## config.mk

```make
export PLATFORM = ihp-sg13g2
export DESIGN_NAME = adc_stream_rx
export DESIGN_NICKNAME = d
export VERILOG_FILES = /design/src/rtl/adc_stream_rx_pkg.sv /design/src/rtl/adc_rx_fifo.sv /design/src/rtl/adc_stream_rx.sv
export SDC_FILE = /design/constraint.sdc
export NUM_CORES = 1
export LEC_CHECK = 0
export BUFFER_PORTS_ARGS = -buffer_cell sg13g2_buf_4
export CORE_MARGIN = 20
export CORE_UTILIZATION = 50
export DETAILED_ROUTE_END_ITERATION = 10
export PLACE_DENSITY = 0.69
export SYNTH_ARGS = -nofsm -noshare
export SYNTH_HDL_FRONTEND = slang
export SYNTH_SLANG_ARGS = --single-unit
```

## constraint.sdc

```tcl
create_clock -name clk -period 22.4 [get_ports clk]
set_input_delay 5.6 -clock clk [delete_from_list [all_inputs] [get_ports clk]]
set_output_delay 5.6 -clock clk [all_outputs]
set_load 0.01 [all_outputs]
```

## src/rtl/adc_stream_rx_pkg.sv

```systemverilog
// -----------------------------------------------------------------------------
// adc_stream_rx_pkg
// Shared definitions for the ADC serial-stream receiver: default sample width,
// word/half-word geometry, capture state encoding and the pad half-word used
// to complete the final word of an odd-length capture.
// -----------------------------------------------------------------------------
package adc_stream_rx_pkg;

    localparam int SAMPLE_W_DEFAULT = 16;
    localparam int HALF_W           = 16;
    localparam int WORD_W           = 2 * HALF_W;

    // Fills the newer-sample slot of the last word when nsam is odd.
    localparam logic [HALF_W-1:0] PAD_HALF = 16'h0;

    typedef enum logic [1:0] {
        IDLE   = 2'd0,
        SHIFT  = 2'd1,
        DONE_S = 2'd2
    } state_e;

    // Older sample occupies the upper half so the host reads samples in order.
    function automatic logic [WORD_W-1:0] pack_word(input logic [HALF_W-1:0] older,
                                                    input logic [HALF_W-1:0] newer);
        return {older, newer};
    endfunction

endpackage

```

## src/rtl/adc_rx_fifo.sv

```systemverilog
// -----------------------------------------------------------------------------
// adc_rx_fifo
// First-word-fall-through synchronous FIFO with registered count/full/empty.
// Shared by the ADC stream path and the SPI readback path.
//
// Ports:
//   clk      in   rising-edge clock
//   rst      in   asynchronous active-high reset (empties the FIFO)
//   push_i   in   write wdata_i; dropped when full unless a pop happens too
//   wdata_i  in   WIDTH-bit write data
//   pop_i    in   advance the head; ignored when empty
//   rdata_o  out  head word, valid whenever empty_o is low
//   empty_o  out  no words held
//   full_o   out  DEPTH words held
//   count_o  out  number of words held
// -----------------------------------------------------------------------------
module adc_rx_fifo #(
    parameter int WIDTH = 32,
    parameter int DEPTH = 16,
    parameter int CNT_W = $clog2(DEPTH) + 1
) (
    input  logic             clk,
    input  logic             rst,
    input  logic             push_i,
    input  logic [WIDTH-1:0] wdata_i,
    input  logic             pop_i,
    output logic [WIDTH-1:0] rdata_o,
    output logic             empty_o,
    output logic             full_o,
    output logic [CNT_W-1:0] count_o
);

    localparam int PTR_W = $clog2(DEPTH);

    logic [WIDTH-1:0] mem_q [DEPTH];
    logic [PTR_W-1:0] wr_ptr_q;
    logic [PTR_W-1:0] rd_ptr_q;
    logic [CNT_W-1:0] count_q;
    logic [CNT_W-1:0] count_d;
    logic             empty_q;
    logic             full_q;
    logic             push_ok;
    logic             pop_ok;

    // A pop frees a slot in the same cycle, so a push at full still lands
    // when it coincides with a read.
    // NOTE: every always_comb output gets a default first so no path through
    // the block leaves it unassigned and infers a latch.
    always_comb begin
        pop_ok  = pop_i & ~empty_q;
        push_ok = push_i & (~full_q | pop_ok);
        count_d = count_q;
        if (push_ok && !pop_ok) begin
            count_d = count_q + CNT_W'(1);
        end else if (!push_ok && pop_ok) begin
            count_d = count_q - CNT_W'(1);
        end
    end

    // NOTE: the storage array is reset as well so the head reads 0 out of
    // reset instead of X; at this depth the cost of resettable storage is
    // negligible.
    always_ff @(posedge clk or posedge rst) begin
        if (rst) begin
            for (int i = 0; i < DEPTH; i++) begin
                mem_q[i] <= '0;
            end
        end else if (push_ok) begin
            mem_q[wr_ptr_q] <= wdata_i;
        end
    end

    // DEPTH is a power of two, so the pointers wrap by plain overflow.
    always_ff @(posedge clk or posedge rst) begin
        if (rst) begin
            wr_ptr_q <= '0;
            rd_ptr_q <= '0;
            count_q  <= '0;
            empty_q  <= 1'b1;
            full_q   <= 1'b0;
        end else begin
            if (push_ok) begin
                wr_ptr_q <= wr_ptr_q + PTR_W'(1);
            end
            if (pop_ok) begin
                rd_ptr_q <= rd_ptr_q + PTR_W'(1);
            end
            count_q <= count_d;
            empty_q <= (count_d == '0);
            full_q  <= (count_d == CNT_W'(DEPTH));
        end
    end

    assign rdata_o = mem_q[rd_ptr_q];
    assign empty_o = empty_q;
    assign full_o  = full_q;
    assign count_o = count_q;

endmodule

```

## src/rtl/adc_stream_rx.sv

```systemverilog
// -----------------------------------------------------------------------------
// adc_stream_rx
// Receives the ADC serial bitstream on the weClk domain, deserialises
// MSB-first samples, packs two samples per 32-bit word and buffers the words
// in a FWFT FIFO drained by the host PipeOut read strobe.
//
// Ports:
//   clk          in   weClk, all logic on the rising edge
//   rst          in   asynchronous active-high reset
//   start        in   one-cycle pulse arming a capture (ignored while busy)
//   nsam         in   samples to capture, latched on an accepted start
//   slp          in   ADC sleep: bit clock ignored while high
//   rst_adc      in   ADC reset: discards the partial sample
//   clk_s_d_out  in   ADC bit clock (asynchronous)
//   dout         in   ADC serial data, valid on the bit-clock rising edge
//   rd_en        in   pops the FIFO head
//   data_out     out  FIFO head {older sample, newer sample}
//   empty/full   out  FIFO status
//   fifo_count   out  words held in the FIFO
//   sample_cnt   out  samples received in the current capture
//   busy         out  capture in progress
//   done         out  one-cycle pulse at the end of a capture
//   overflow     out  sticky: a word was dropped because the FIFO was full
// -----------------------------------------------------------------------------
module adc_stream_rx
    import adc_stream_rx_pkg::*;
#(
    parameter int SAMPLE_W   = SAMPLE_W_DEFAULT,
    parameter int FIFO_DEPTH = 16,
    parameter int CNT_W      = 5
) (
    input  logic              clk,
    input  logic              rst,
    input  logic              start,
    input  logic [31:0]       nsam,
    input  logic              slp,
    input  logic              rst_adc,
    input  logic              clk_s_d_out,
    input  logic              dout,
    input  logic              rd_en,
    output logic [WORD_W-1:0] data_out,
    output logic              empty,
    output logic              full,
    output logic [CNT_W-1:0]  fifo_count,
    output logic [31:0]       sample_cnt,
    output logic              busy,
    output logic              done,
    output logic              overflow
);

    localparam int BIT_CNT_W = $clog2(SAMPLE_W);
    localparam logic [BIT_CNT_W-1:0] LAST_BIT = BIT_CNT_W'(SAMPLE_W - 1);

    // Synchroniser chains: [0] first stage, [1] second stage, [2] edge history.
    logic [2:0]              clk_sync_q;
    logic [1:0]              dout_sync_q;

    state_e                  state_q;
    logic [31:0]             nsam_q;
    logic [31:0]             sample_cnt_q;
    logic [BIT_CNT_W-1:0]    bit_cnt_q;
    logic [SAMPLE_W-2:0]     shift_q;
    logic [HALF_W-1:0]       half_q;
    logic                    busy_q;
    logic                    done_q;
    logic                    overflow_q;
    logic                    push_q;
    logic [WORD_W-1:0]       push_data_q;

    logic                    bit_strobe;
    logic                    bit_d;
    logic [SAMPLE_W-1:0]     sample_d;
    logic [HALF_W-1:0]       sample_ext_d;
    logic [31:0]             sample_cnt_d;
    logic                    fifo_full;

    // NOTE: all clocked state uses non-blocking assignments so every register
    // samples pre-edge values regardless of statement order.
    always_ff @(posedge clk or posedge rst) begin
        if (rst) begin
            clk_sync_q  <= '0;
            dout_sync_q <= '0;
        end else begin
            clk_sync_q  <= {clk_sync_q[1:0], clk_s_d_out};
            dout_sync_q <= {dout_sync_q[0], dout};
        end
    end

    // The data bit is taken from the same synchroniser depth as the clock
    // stage that flags the edge, so it is the value present at that edge.
    assign bit_strobe   = clk_sync_q[1] & ~clk_sync_q[2];
    assign bit_d        = dout_sync_q[1];
    assign sample_d     = {shift_q, bit_d};
    assign sample_ext_d = HALF_W'(sample_d);
    assign sample_cnt_d = sample_cnt_q + 32'd1;

    always_ff @(posedge clk or posedge rst) begin
        if (rst) begin
            state_q      <= IDLE;
            nsam_q       <= '0;
            sample_cnt_q <= '0;
            bit_cnt_q    <= '0;
            shift_q      <= '0;
            half_q       <= '0;
            busy_q       <= 1'b0;
            done_q       <= 1'b0;
            overflow_q   <= 1'b0;
            push_q       <= 1'b0;
            push_data_q  <= '0;
        end else begin
            push_q <= 1'b0;
            done_q <= 1'b0;

            // The word presented last cycle is lost when the FIFO is full and
            // no read frees a slot.
            if (push_q && fifo_full && !rd_en) begin
                overflow_q <= 1'b1;
            end

            case (state_q)
                IDLE: begin
                    if (start) begin
                        nsam_q       <= nsam;
                        sample_cnt_q <= '0;
                        overflow_q   <= 1'b0;
                        bit_cnt_q    <= '0;
                        shift_q      <= '0;
                        if (nsam != 32'd0) begin
                            state_q <= SHIFT;
                            busy_q  <= 1'b1;
                        end else begin
                            state_q <= DONE_S;
                            done_q  <= 1'b1;
                        end
                    end
                end

                SHIFT: begin
                    if (rst_adc) begin
                        // Only the partial sample is discarded; completed
                        // samples and the pending half-word survive.
                        bit_cnt_q <= '0;
                        shift_q   <= '0;
                    end else if (bit_strobe && !slp) begin
                        shift_q <= sample_d[SAMPLE_W-2:0];
                        if (bit_cnt_q == LAST_BIT) begin
                            bit_cnt_q    <= '0;
                            sample_cnt_q <= sample_cnt_d;
                            if (!sample_cnt_q[0]) begin
                                half_q <= sample_ext_d;
                            end else begin
                                push_q      <= 1'b1;
                                push_data_q <= pack_word(half_q, sample_ext_d);
                            end
                            if (sample_cnt_d == nsam_q) begin
                                // Odd count: the last sample would otherwise
                                // sit unpaired in the half-word register.
                                if (nsam_q[0]) begin
                                    push_q      <= 1'b1;
                                    push_data_q <= pack_word(sample_ext_d, PAD_HALF);
                                end
                                state_q <= DONE_S;
                                busy_q  <= 1'b0;
                                done_q  <= 1'b1;
                            end
                        end else begin
                            bit_cnt_q <= bit_cnt_q + BIT_CNT_W'(1);
                        end
                    end
                end

                DONE_S: begin
                    state_q <= IDLE;
                end

                default: begin
                    state_q <= IDLE;
                end
            endcase
        end
    end

    adc_rx_fifo #(
        .WIDTH (WORD_W),
        .DEPTH (FIFO_DEPTH),
        .CNT_W (CNT_W)
    ) u_fifo (
        .clk     (clk),
        .rst     (rst),
        .push_i  (push_q),
        .wdata_i (push_data_q),
        .pop_i   (rd_en),
        .rdata_o (data_out),
        .empty_o (empty),
        .full_o  (fifo_full),
        .count_o (fifo_count)
    );

    assign full       = fifo_full;
    assign sample_cnt = sample_cnt_q;
    assign busy       = busy_q;
    assign done       = done_q;
    assign overflow   = overflow_q;

endmodule
```

==> results of run 1 <==
==> cell usage in the layout (no fill, tap or decap), types with 32 or more instances in the layout <==
cell / Yosys / layout
nor2_1: 42 / 42
buf_16: 4 / 113
o21ai_1: 108 / 108
nand4_1: 34 / 34
dfrbpq_1: 669 / 669
buf_4: 10 / 113
mux4_1: 160 / 160
nand2_1: 90 / 90
mux2_1: 593 / 593
buf_1: 209 / 354
a21oi_1: 32 / 32
==> cells by family after synthesis <==
group | Yosys count
AO/OA/AOI/OAI | 168
XOR/XNOR | 48
buffers and inverters | 303
flip-flops | 669
multiplexers | 753
AND/OR/NAND/NOR | 339
==> worst paths after layout <==
path / slack (ns) / endpoint / from / depth (start not counted)
setup / recovery: 13.82 / data_out[2] / u_fifo.rd_ptr_q[0] / 8
setup reg to reg: 19.28 / u_fifo.mem_q[393] / u_fifo.empty_o / 10
hold reg to reg: 0.19 / dout_sync_q[1] / dout_sync_q[0] / 0
min in group asynchronous: 5.75 / u_fifo.mem_q[322] / rst / 3
hold / removal: 0.19 / dout_sync_q[1] / dout_sync_q[0] / 0
max in group asynchronous: 14.74 / u_fifo.mem_q[89] / rst / 10
==> sequential cells by signal, indices dropped and copies added (netlist names), 5 cells and up <==
register and count:
push_data_q 32, u_fifo.count_o 5, shift_q 15, u_fifo.mem_q 512
half_q 16, nsam_q 32, sample_cnt 32
==> final cells by class <==
type                            count  area [um^2]
Inverter                           19        103.4
Timing Repair Buffer              467         4209
Fill cell                        5356        49580
Multi-Input combinational cell   1308        22360
Sequential cell                   669        32770
Clock buffer                      114         5149
==> power by group <==
part	internal [mW]	switching, mW
registers	1.62	0.00487
logic	0.139	0.0599
clock network	0.735	0.361
==> metal layers <==
layer / vias up / GRT usage [%]
Metal5: - / 0
Metal4: 2 / 0.1080
Metal3: 308 / 16.15
Metal2: 9495 / 23.59
Metal1: 9581 / -
==> stage by stage <==
step / setup slack (ns) / cells / util (%) / power (mW) / cell area (um^2)
2_1_floorplan: 5.375 / 2280 / - / 1.861 / 57790
3_3_place_gp: 13.93 / 2463 / 52.07 / 1.836 / 59440
3_5_place_dp: 13.86 / 2463 / 52.07 / 1.837 / 59440
4_1_cts: 13.75 / 2577 / 56.58 / 2.925 / 64590
5_1_grt: 13.63 / 2577 / 56.58 / 2.971 / 64590
6_report: 13.82 / 2577 / 56.58 / 2.922 / 64590
==> impl_metrics.csv, run 1 <==
group,metric,value,unit
clocking,cts-hold-fix-buffers,0,
route,vias,19390,
run_status,outcome,"complete, but fails checks",
clocking,cts_buffer_depth,3,
critical_path,critical-path-top-delay-family,"buffers and inverters",
clocking,cts_root_buffer,"buf_16",
global_route,grt_pass1_wl,164300,um
clocking,cts_resized,0,
clocking,cts_tree,"built",
floorplan,dieArea,144400,um^2
place,port_buffers,113,
power,ir_worst_vdd,1.068,mV
critical_path,crit_chain,"buf_1, buf_1, buf_1, buf_1, buf_1, mux4_1, mux4_1, buf_4",
route,viasPerCell,7.523,
timing,fin_crit_sh,38.31,%
floorplan,pin_count,114,
place,post-dp-hpwl,80220,um
run_status,violations,"max-fanout violations",
logic_synthesis,synthTopCellsByArea,"dfrbpq_1, mux2_1, mux4_1, buf_1, o21ai_1",
critical_path,end_kind,"output port",
logic_synthesis,synth.cell_area,57790,um^2
logic_synthesis,synth_compound_area_share,2.755,%
timing,slew-limit-headroom,59.89,%
logic_synthesis,ys_ff_latch,669,
finish,antenna_cells,0,
route,totalWireLength,109300,um
clocking,clk_latency,0.35,ns
clocking,cts_setup_buffers,0,
logic_synthesis,synth_simple_gate_area_share,5.554,%
timing,final.setup.tns,0,ns
logic_synthesis,netlist_top_cells_count,"dfrbpq_1, mux2_1, buf_1, mux4_1, o21ai_1",
logic_synthesis,yosysMostFrequentCell,"dfrbpq_1",
critical_path,critical_path_arrival,2.98,ns
critical_path,path_buf_inv,6,
floorplan,num_tap_cells,0,
power,p_leak,3611,nW
critical_path,crit_path_top_delay_cell,"buf_1",
logic_synthesis,synth_top_area_share,56.71,%
logic_synthesis,synth_ff_type,"dfrbpq_1",
route,route.detailed.drc,0,
run,max_cap_violations,0,
floorplan,fp.coreArea,114200,um^2
place,place.gp.congestion,0.4924,
timing,min_period,8.582,ns
logic_synthesis,netlist_instances,2280,
route,firstDrtPassIters,4,
timing,finalMaxSlewViolations,0,
timing,rsz0062_at_grt,"no",
logic_synthesis,postSynthNetCount,2320,
global_route,grt_pass1_vias,20880,
floorplan,rows,89,
clocking,cts.sinks,669,
worst_hold_path,min_path_type,"flip-flop to flip-flop",
global_route,grt_max_degree,17,
critical_path,startpoint_type,"flip-flop",
route,first_iter_violations,814,
route,top_layer,"Metal5",
critical_path,critPathMaxFanout,8,
critical_path,critPathMaxStageDelay,0.40,ns
power,power_density,45.24,nW/um^2
timing,hold_violations,0,
route,dr_wl_metal4,2517,um
timing,tightestPinTransition,1.006,ns
timing,timing.fmax,116.5,MHz
logic_synthesis,yosys.area.top_type,"dfrbpq_1",
critical_path,path_class,"flip-flop to output port",
finish,final_nets,2606,
timing,timing.hold.ws,0.1914,ns
critical_path,cpMostUsedCell,"buf_1",
logic_synthesis,synthMuxAreaShare,29.17,%
critical_path,worstPathRequired,16.80,ns
route,wl_per_cell,42.40,um
logic_synthesis,ys_seq_area_share,56.71,%
global_route,grt.total_usage,9.787,%
floorplan,initial_utilization,50.62,%
clocking,cts_buffers,101,
finish,area_growth_syn_to_layout,11.77,%
logic_synthesis,syn_area_per_cell,25.35,um^2
logic_synthesis,synthDistinctLibCells,35,
global_route,antenna_found_initial,0,
route,metal3_length,49770,um
clocking,clkTransAtPathRegs,0.02,ns
timing,finClkSkew,0.01689,ns
logic_synthesis,synth_comb_area_leader,"multiplexers",
route,antenna_left,0,
timing,fanout_violations,1,
floorplan,dieWidth,380.0,um
floorplan,die_y,380.0,um
clocking,htreeDepth,4,
logic_synthesis,synth_xor_area_share,1.206,%
global_route,grt_overflow,0,
finish,drive_gt1_share,9.158,%
route,wl_metal2,56960,um
logic_synthesis,ys_warn_count,1,
timing,setup_viol,0,
(Power assumes the default switching activity.)
==> run 2, diff against run 1 <==
--- a/config.mk
+++ b/config.mk
@@ -5,6 +5,7 @@
 export SDC_FILE = /design/constraint.sdc
 export NUM_CORES = 1
 export LEC_CHECK = 0
+export ABC_AREA = 1
 export BUFFER_PORTS_ARGS = -buffer_cell sg13g2_buf_4
 export CORE_MARGIN = 20
 export CORE_UTILIZATION = 50
==> constraint.sdc (replaced) <==
create_clock -name clk -period 8.8 [get_ports clk]
set_input_delay 2.2 -clock clk [delete_from_list [all_inputs] [get_ports clk]]
set_output_delay 2.2 -clock clk [all_outputs]
set_load 0.01 [all_outputs]
==> run 2 against run 1 <==
Against the previous run:
- the run still ends with max-fanout violations unresolved
- synthesized cell count grew 52%
- clock skew shrank 0.0039 ns
- die area shrank 1.7%
- largest power group unchanged
- non-clock buffer count grew 143
- register-to-register slack lost 15 ns
- global-route usage grew 0.74 points
- synthesized area shrank 1.9%
- sequential share of layout area shrank 0.080 points
- cell count grew 51%
- core utilization grew 1.2 points
- critical path type unchanged
==> impl_metrics.csv, run 2 <==
group,metric,value,unit
run_status,outcome,"complete, but fails checks",
run_status,violations,"max-fanout violations",
clocking,cts.sinks,669,
logic_synthesis,synthDistinctLibCells,30,
run,max_cap_violations,0,
clocking,cts_tree,"built",
route,totalWireLength,116800,um
power,p_leak,3355,nW
finish,mostFrequentLayoutCell,"nand2_1",
finish,area_growth_syn_to_layout,14.17,%
power,ir_worst_vdd,3.014,mV
critical_path,r2r_setup_slack,4.64,ns
place,port_buffers,113,
finish,drive_gt1_share,6.692,%
finish,final_nets,3914,
logic_synthesis,yosys.area.top_type,"dfrbpq_1",
timing,final.setup.tns,0,ns
route,vias,25560,
route,metal3_length,54740,um
finish,antenna_cells,0,
route,route.detailed.drc,0,
timing,timing.fmax,199.0,MHz
finish,fin_util,57.80,%
logic_synthesis,ys_ff_latch,669,
timing,fanout_violations,1,
place,post-dp-hpwl,87490,um
logic_synthesis,synth_top_area_share,57.84,%
global_route,grt.total_usage,10.53,%
timing,finClkSkew,0.01302,ns
worst_hold_path,min_path_type,"flip-flop to flip-flop",
route,antenna_left,0,
clocking,clk_latency,0.35,ns
global_route,grt_pass1_vias,25800,
logic_synthesis,synth.cell_area,56660,um^2
timing,setup_viol,0,
clocking,cts_setup_buffers,0,
clocking,cts_buffer_depth,3,
critical_path,worstPathRequired,6.60,ns
floorplan,fp.coreArea,111900,um^2
finish,regMostFlops,"u_fifo.mem_q",
floorplan,rows,88,
timing,fin_crit_sh,57.10,%
floorplan,dieArea,141900,um^2
timing,finalMaxSlewViolations,0,
critical_path,critical_path_arrival,2.83,ns
logic_synthesis,ys_warn_count,1,
global_route,grt_max_degree,17,
floorplan,num_tap_cells,0,
critical_path,startpoint_type,"flip-flop",
timing,min_period,5.025,ns
logic_synthesis,netlist_top_cells_count,"nand2_1, dfrbpq_1, o21ai_1, buf_1, nand3_1",
clocking,htreeDepth,4,
clocking,cts_root_buffer,"buf_16",
clocking,cts_buffers,101,
logic_synthesis,synthTopCellsByArea,"dfrbpq_1, o21ai_1, nand2_1, buf_1, nand3_1",
clocking,cts-hold-fix-buffers,0,
global_route,grt_overflow,0,
route,wl_metal2,58350,um
timing,hold_violations,0,
critical_path,end_kind,"output port",
logic_synthesis,yosysMostFrequentCell,"nand2_1",
floorplan,die_y,376.6,um
timing,tightestPinTransition,0.4215,ns
route,first_iter_violations,1434,
route,firstDrtPassIters,5,
route,viasPerCell,6.578,
critical_path,critPathMaxFanout,8,
power,power_density,132.4,nW/um^2
finish,final_cell_mix,"nand2_1, dfrbpq_1, o21ai_1, buf_1, nand3_1",
floorplan,pin_count,114,
place,place.gp.congestion,0.5119,
logic_synthesis,syn_area_per_cell,16.38,um^2
clocking,clkTransAtPathRegs,0.03,ns
critical_path,path_class,"flip-flop to output port",
floorplan,initial_utilization,50.63,%
logic_synthesis,postSynthNetCount,3499,
global_route,antenna_found_initial,0,
logic_synthesis,ys_seq_area_share,57.84,%
timing,rsz0062_at_grt,"no",
logic_synthesis,synth_ff_type,"dfrbpq_1",
route,dr_wl_metal4,3670,um
floorplan,dieWidth,376.6,um
finish,largest_reg_flops,512,
route,wl_per_cell,30.06,um
timing,slew-limit-headroom,83.19,%
global_route,grt_pass1_wl,179500,um
clocking,cts_resized,0,
logic_synthesis,netlist_instances,3459,
run 2: changes by cell type in the layout (fill, tap and decap cells not counted), sizes merged, moves of 52 or more:
cell    delta
a21oi     +87
nand3    +157
mux4     -160
nor2      +64
a22oi     +52
nand2    +748
inv      +119
o21ai    +560
mux2     -558
buf      +143
nand2b   +133
run 2: kinds of logic (layout without fill, tap and decap cells):
family / Yosys count / after routing / synth area share (%)
and+or+nand+nor: 1372 / 1372 / 19.33
muxes: 35 / 35 / 1.121
DFF: 669 / 669 / 57.84
xor gates and xnor gates: 34 / 34 / 0.8710
buffers and inverters: 436 / 862 / 5.511
AOI/OAI and AO/OA: 913 / 913 / 15.33
run 2: area by class of cell:
class / instances / area [um^2]
fill: 5839 / 47230
sequential: 669 / 32770
multi-input combinational: 2354 / 20770
timing repair buffer: 610 / 5247
clock buffer: 114 / 5149
inverter: 138 / 754.8
run 2: per-layer routing:
layer	global-route usage (%)	part of all wire, %	vias to the layer above
Metal3	17.80	47	530
Metal5	0	0.029	-
Metal2	24.97	50	12020
Metal4	0	3.1	6
Metal1	-	-	13000
run 2: worst max-delay path, cell delays in order, from the launching register on:
cell and delay [ns]:
dfrbpq_1 0.22, buf_1 0.21, nand2_1 0.32, inv_1 0.24
buf_1 0.21, buf_1 0.20, buf_1 0.22, buf_1 0.21
buf_1 0.21, a221oi_1 0.12, nor2_1 0.07, nor3_1 0.05
nor2_1 0.09, buf_4 0.12
run 2: through the flow:
stage	worst slack (ns)	cell area (um^2)	hold slack [ns]	instances	total power, mW
finish	3.775	64690	0.1915	3885	8.563
CTS	3.766	64690	0.1929	3885	8.574
global route	3.555	64690	0.1956	3885	8.844
floorplan	0.7575	56670	0.1836	3459	5.269
global placement	4.240	59540	0.1848	3771	5.786
detailed placement	4.187	59540	0.1855	3771	5.797
run 2: power by group:
group / total [mW] / internal, mW / switching (mW)
Combinational: 1.44 / 0.500 / 0.944
Sequential: 4.32 / 4.27 / 0.0548
Clock: 2.80 / 1.87 / 0.923
Total: 8.56 / 6.64 / 1.92
run 2: worst paths after layout:
path	start	endpoint	cells past startpoint
max	u_fifo.rd_ptr_q[0]	data_out[0]	13
min	dout_sync_q[0]	dout_sync_q[1]	0
max reg2reg	sample_cnt[1]	push_data_q[22]	20
min reg2reg	dout_sync_q[0]	dout_sync_q[1]	0
max in group asynchronous	rst	u_fifo.mem_q[393]	9
min in group asynchronous	rst	u_fifo.empty_o	2
==> run 3, diff against run 2 <==
--- a/config.mk
+++ b/config.mk
@@ -5,12 +5,12 @@
 export SDC_FILE = /design/constraint.sdc
 export NUM_CORES = 1
 export LEC_CHECK = 0
-export ABC_AREA = 1
+export ABC_AREA = 0
 export BUFFER_PORTS_ARGS = -buffer_cell sg13g2_buf_4
 export CORE_MARGIN = 20
 export CORE_UTILIZATION = 50
 export DETAILED_ROUTE_END_ITERATION = 10
-export PLACE_DENSITY = 0.69
+export PLACE_DENSITY = 0.72
 export SYNTH_ARGS = -nofsm -noshare
 export SYNTH_HDL_FRONTEND = slang
 export SYNTH_SLANG_ARGS = --single-unit
==> constraint.sdc (replaced) <==
create_clock -name clk -period 4.45 [get_ports clk]
set_input_delay 1.1125 -clock clk [delete_from_list [all_inputs] [get_ports clk]]
set_output_delay 1.1125 -clock clk [all_outputs]
set_load 0.01 [all_outputs]
==> run 3 against run 2 <==
Against the previous run:
- the flow still finishes with violations (max-fanout violations)
- register-to-register slack worse by 2.9 ns
- worst hold slack worse by 0.00076 ns
- critical path depth is 7 lower
- largest power group unchanged
- setup slack worse by 2.7 ns
==> impl_metrics.csv, run 3 (synthesized netlist as in run 1, its figures left out) <==
group,metric,value,unit
finish,nFillCells,5367,
critical_path,worstSetupEndpoint,"data_out[18]",
timing,fin_crit_sh,76.30,%
finish,regMostFlops,"u_fifo.mem_q",
critical_path,worstPathRequired,3.34,ns
timing,tightestPinTransition,0.8394,ns
finish,largest_reg_flops,512,
clocking,cts.sinks,669,
run,max_cap_violations,0,
finish,antenna_cells,0,
finish,finalNonFillerCells,2599,
clocking,htreeDepth,4,
finish,final_cell_mix,"dfrbpq_1, mux2_1, buf_1, mux4_1, buf_4",
timing,hold_violations,0,
place,place.gp.congestion,0.4980,
timing,final.setup.tns,0,ns
clocking,cts_resized,0,
floorplan,fp.coreArea,114200,um^2
run_status,outcome,"complete, but fails checks",
clocking,cts_tree,"built",
global_route,grt_overflow,0,
critical_path,critPathMaxFanout,8,
timing,timing.fmax,294.5,MHz
place,dp.cells,2485,
timing,slew-limit-headroom,66.52,%
timing,rsz0062_at_grt,"no",
floorplan,num_tap_cells,0,
timing,setup_viol,0,
route,firstDrtPassIters,5,
floorplan,initial_utilization,50.62,%
global_route,grt_pass1_wl,163400,um
critical_path,r2r-end,"push_data_q[27]",
finish,mostFrequentLayoutCell,"dfrbpq_1",
critical_path,r2r_setup_slack,1.70,ns
clocking,cts-hold-fix-buffers,0,
route,first_iter_violations,871,
timing,finClkSkew,0.02047,ns
route,totalWireLength,108300,um
global_route,grt_pass1_vias,20710,
worst_hold_path,min_path_type,"flip-flop to flip-flop",
finish,regArea,32770,um^2
floorplan,rows,89,
critical_path,critical_path_arrival,2.28,ns
finish,final_area,64800,um^2
critical_path,crit_start,"u_fifo.rd_ptr_q[0]",
floorplan,die_y,380.0,um
finish,multiInputGateArea,22360,um^2
clocking,cts_root_buffer,"buf_16",
floorplan,pin_count,114,
critical_path,rr_worst_depth,9,
clocking,clk_latency,0.35,ns
timing,fanout_violations,1,
route,wl_per_cell,41.68,um
critical_path,path_class,"flip-flop to output port",
route,antenna_left,0,
route,route.detailed.drc,0,
timing,finalMaxSlewViolations,0,
power,power_density,226.9,nW/um^2
floorplan,dieWidth,380.0,um
finish,drive_gt1_share,9.811,%
power,p_total,14.70,mW
place,post-dp-hpwl,80260,um
finish,fin_util,56.76,%
global_route,grt_max_degree,17,
timing,min_period,3.396,ns
power,p_leak,3607,nW
clocking,cts_setup_buffers,0,
clocking,cts_buffer_depth,3,
clocking,clkTransAtPathRegs,0.02,ns
clocking,cts_buffers,101,
place,port_buffers,113,
critical_path,reg2reg_from,"sample_cnt[7]",
run_status,violations,"max-fanout violations",
route,vias,19450,
finish,area_growth_syn_to_layout,12.13,%
critical_path,startpoint_type,"flip-flop",
route,viasPerCell,7.484,
finish,final_nets,2628,
global_route,grt.total_usage,9.708,%
power,ir_worst_vdd,4.301,mV
floorplan,dieArea,144400,um^2
critical_path,end_kind,"output port",
place,placed_area,59650,um^2
worst_hold_path,min_path_cells,0,
global_route,antenna_found_initial,0,
run 3: cell types whose count changed in the layout (fill, tap and decap cells not counted), moves of 87 or more:
cell | before | now
o21ai_1 | 668 | 108
buf_1 | 497 | 358
nand2b_1 | 150 | 17
nand3_1 | 186 | 29
mux2_1 | 35 | 593
mux4_1 | 0 | 160
nand2_1 | 820 | 90
a21oi_1 | 119 | 32
inv_1 | 136 | 18
run 3: through the flow:
step | hold WS [ns] | setup slack (ns)
floorplan | 0.1836 | 0.2762
global placement | 0.1860 | 1.082
detailed placement | 0.1842 | 1.060
CTS | 0.1911 | 0.9954
global route | 0.1995 | 0.8623
finish | 0.1907 | 1.054
run 3: report_power, final:
part           switching [mW]  total, mW  internal, mW
clock network            1.81       5.51          3.70
registers              0.0272       8.18          8.15
logic                   0.306       1.01         0.701
total                    2.14       14.7          12.6
run 3: worst min-delay path by stage:
stage          slack, ns            end           from
2_1_floorplan       0.18  clk_sync_q[1]  clk_sync_q[0]
6_report            0.19  clk_sync_q[1]  clk_sync_q[0]
3_3_place_gp        0.19  clk_sync_q[1]  clk_sync_q[0]
4_1_cts             0.19  clk_sync_q[1]  clk_sync_q[0]
5_1_grt             0.20  clk_sync_q[1]  clk_sync_q[0]
3_5_place_dp        0.18  clk_sync_q[1]  clk_sync_q[0]
run 3: cell type report:
type	instances	share of cell area, %
multi-input cells	1308	34.50
inverters	19	0.1680
flip-flops and latches	669	50.58
repair buffers	489	6.810
clock buffers	114	7.946
run 3: routing by layer:
metal   track usage [%]  wire (um)  vias to the layer above
Metal1                -          -                     9623
Metal2            23.59      56790                     9441
Metal3            15.93      49190                      386
Metal4          0.03794       2339                        0
Metal5                0          0                        -
run 3: worst max-delay path, cell delays in order (launching register included):
cell and delay [ns]:
dfrbpq_1 0.37, buf_2 0.25, buf_1 0.31, buf_1 0.33
mux4_1 0.31, mux4_1 0.24, buf_4 0.10
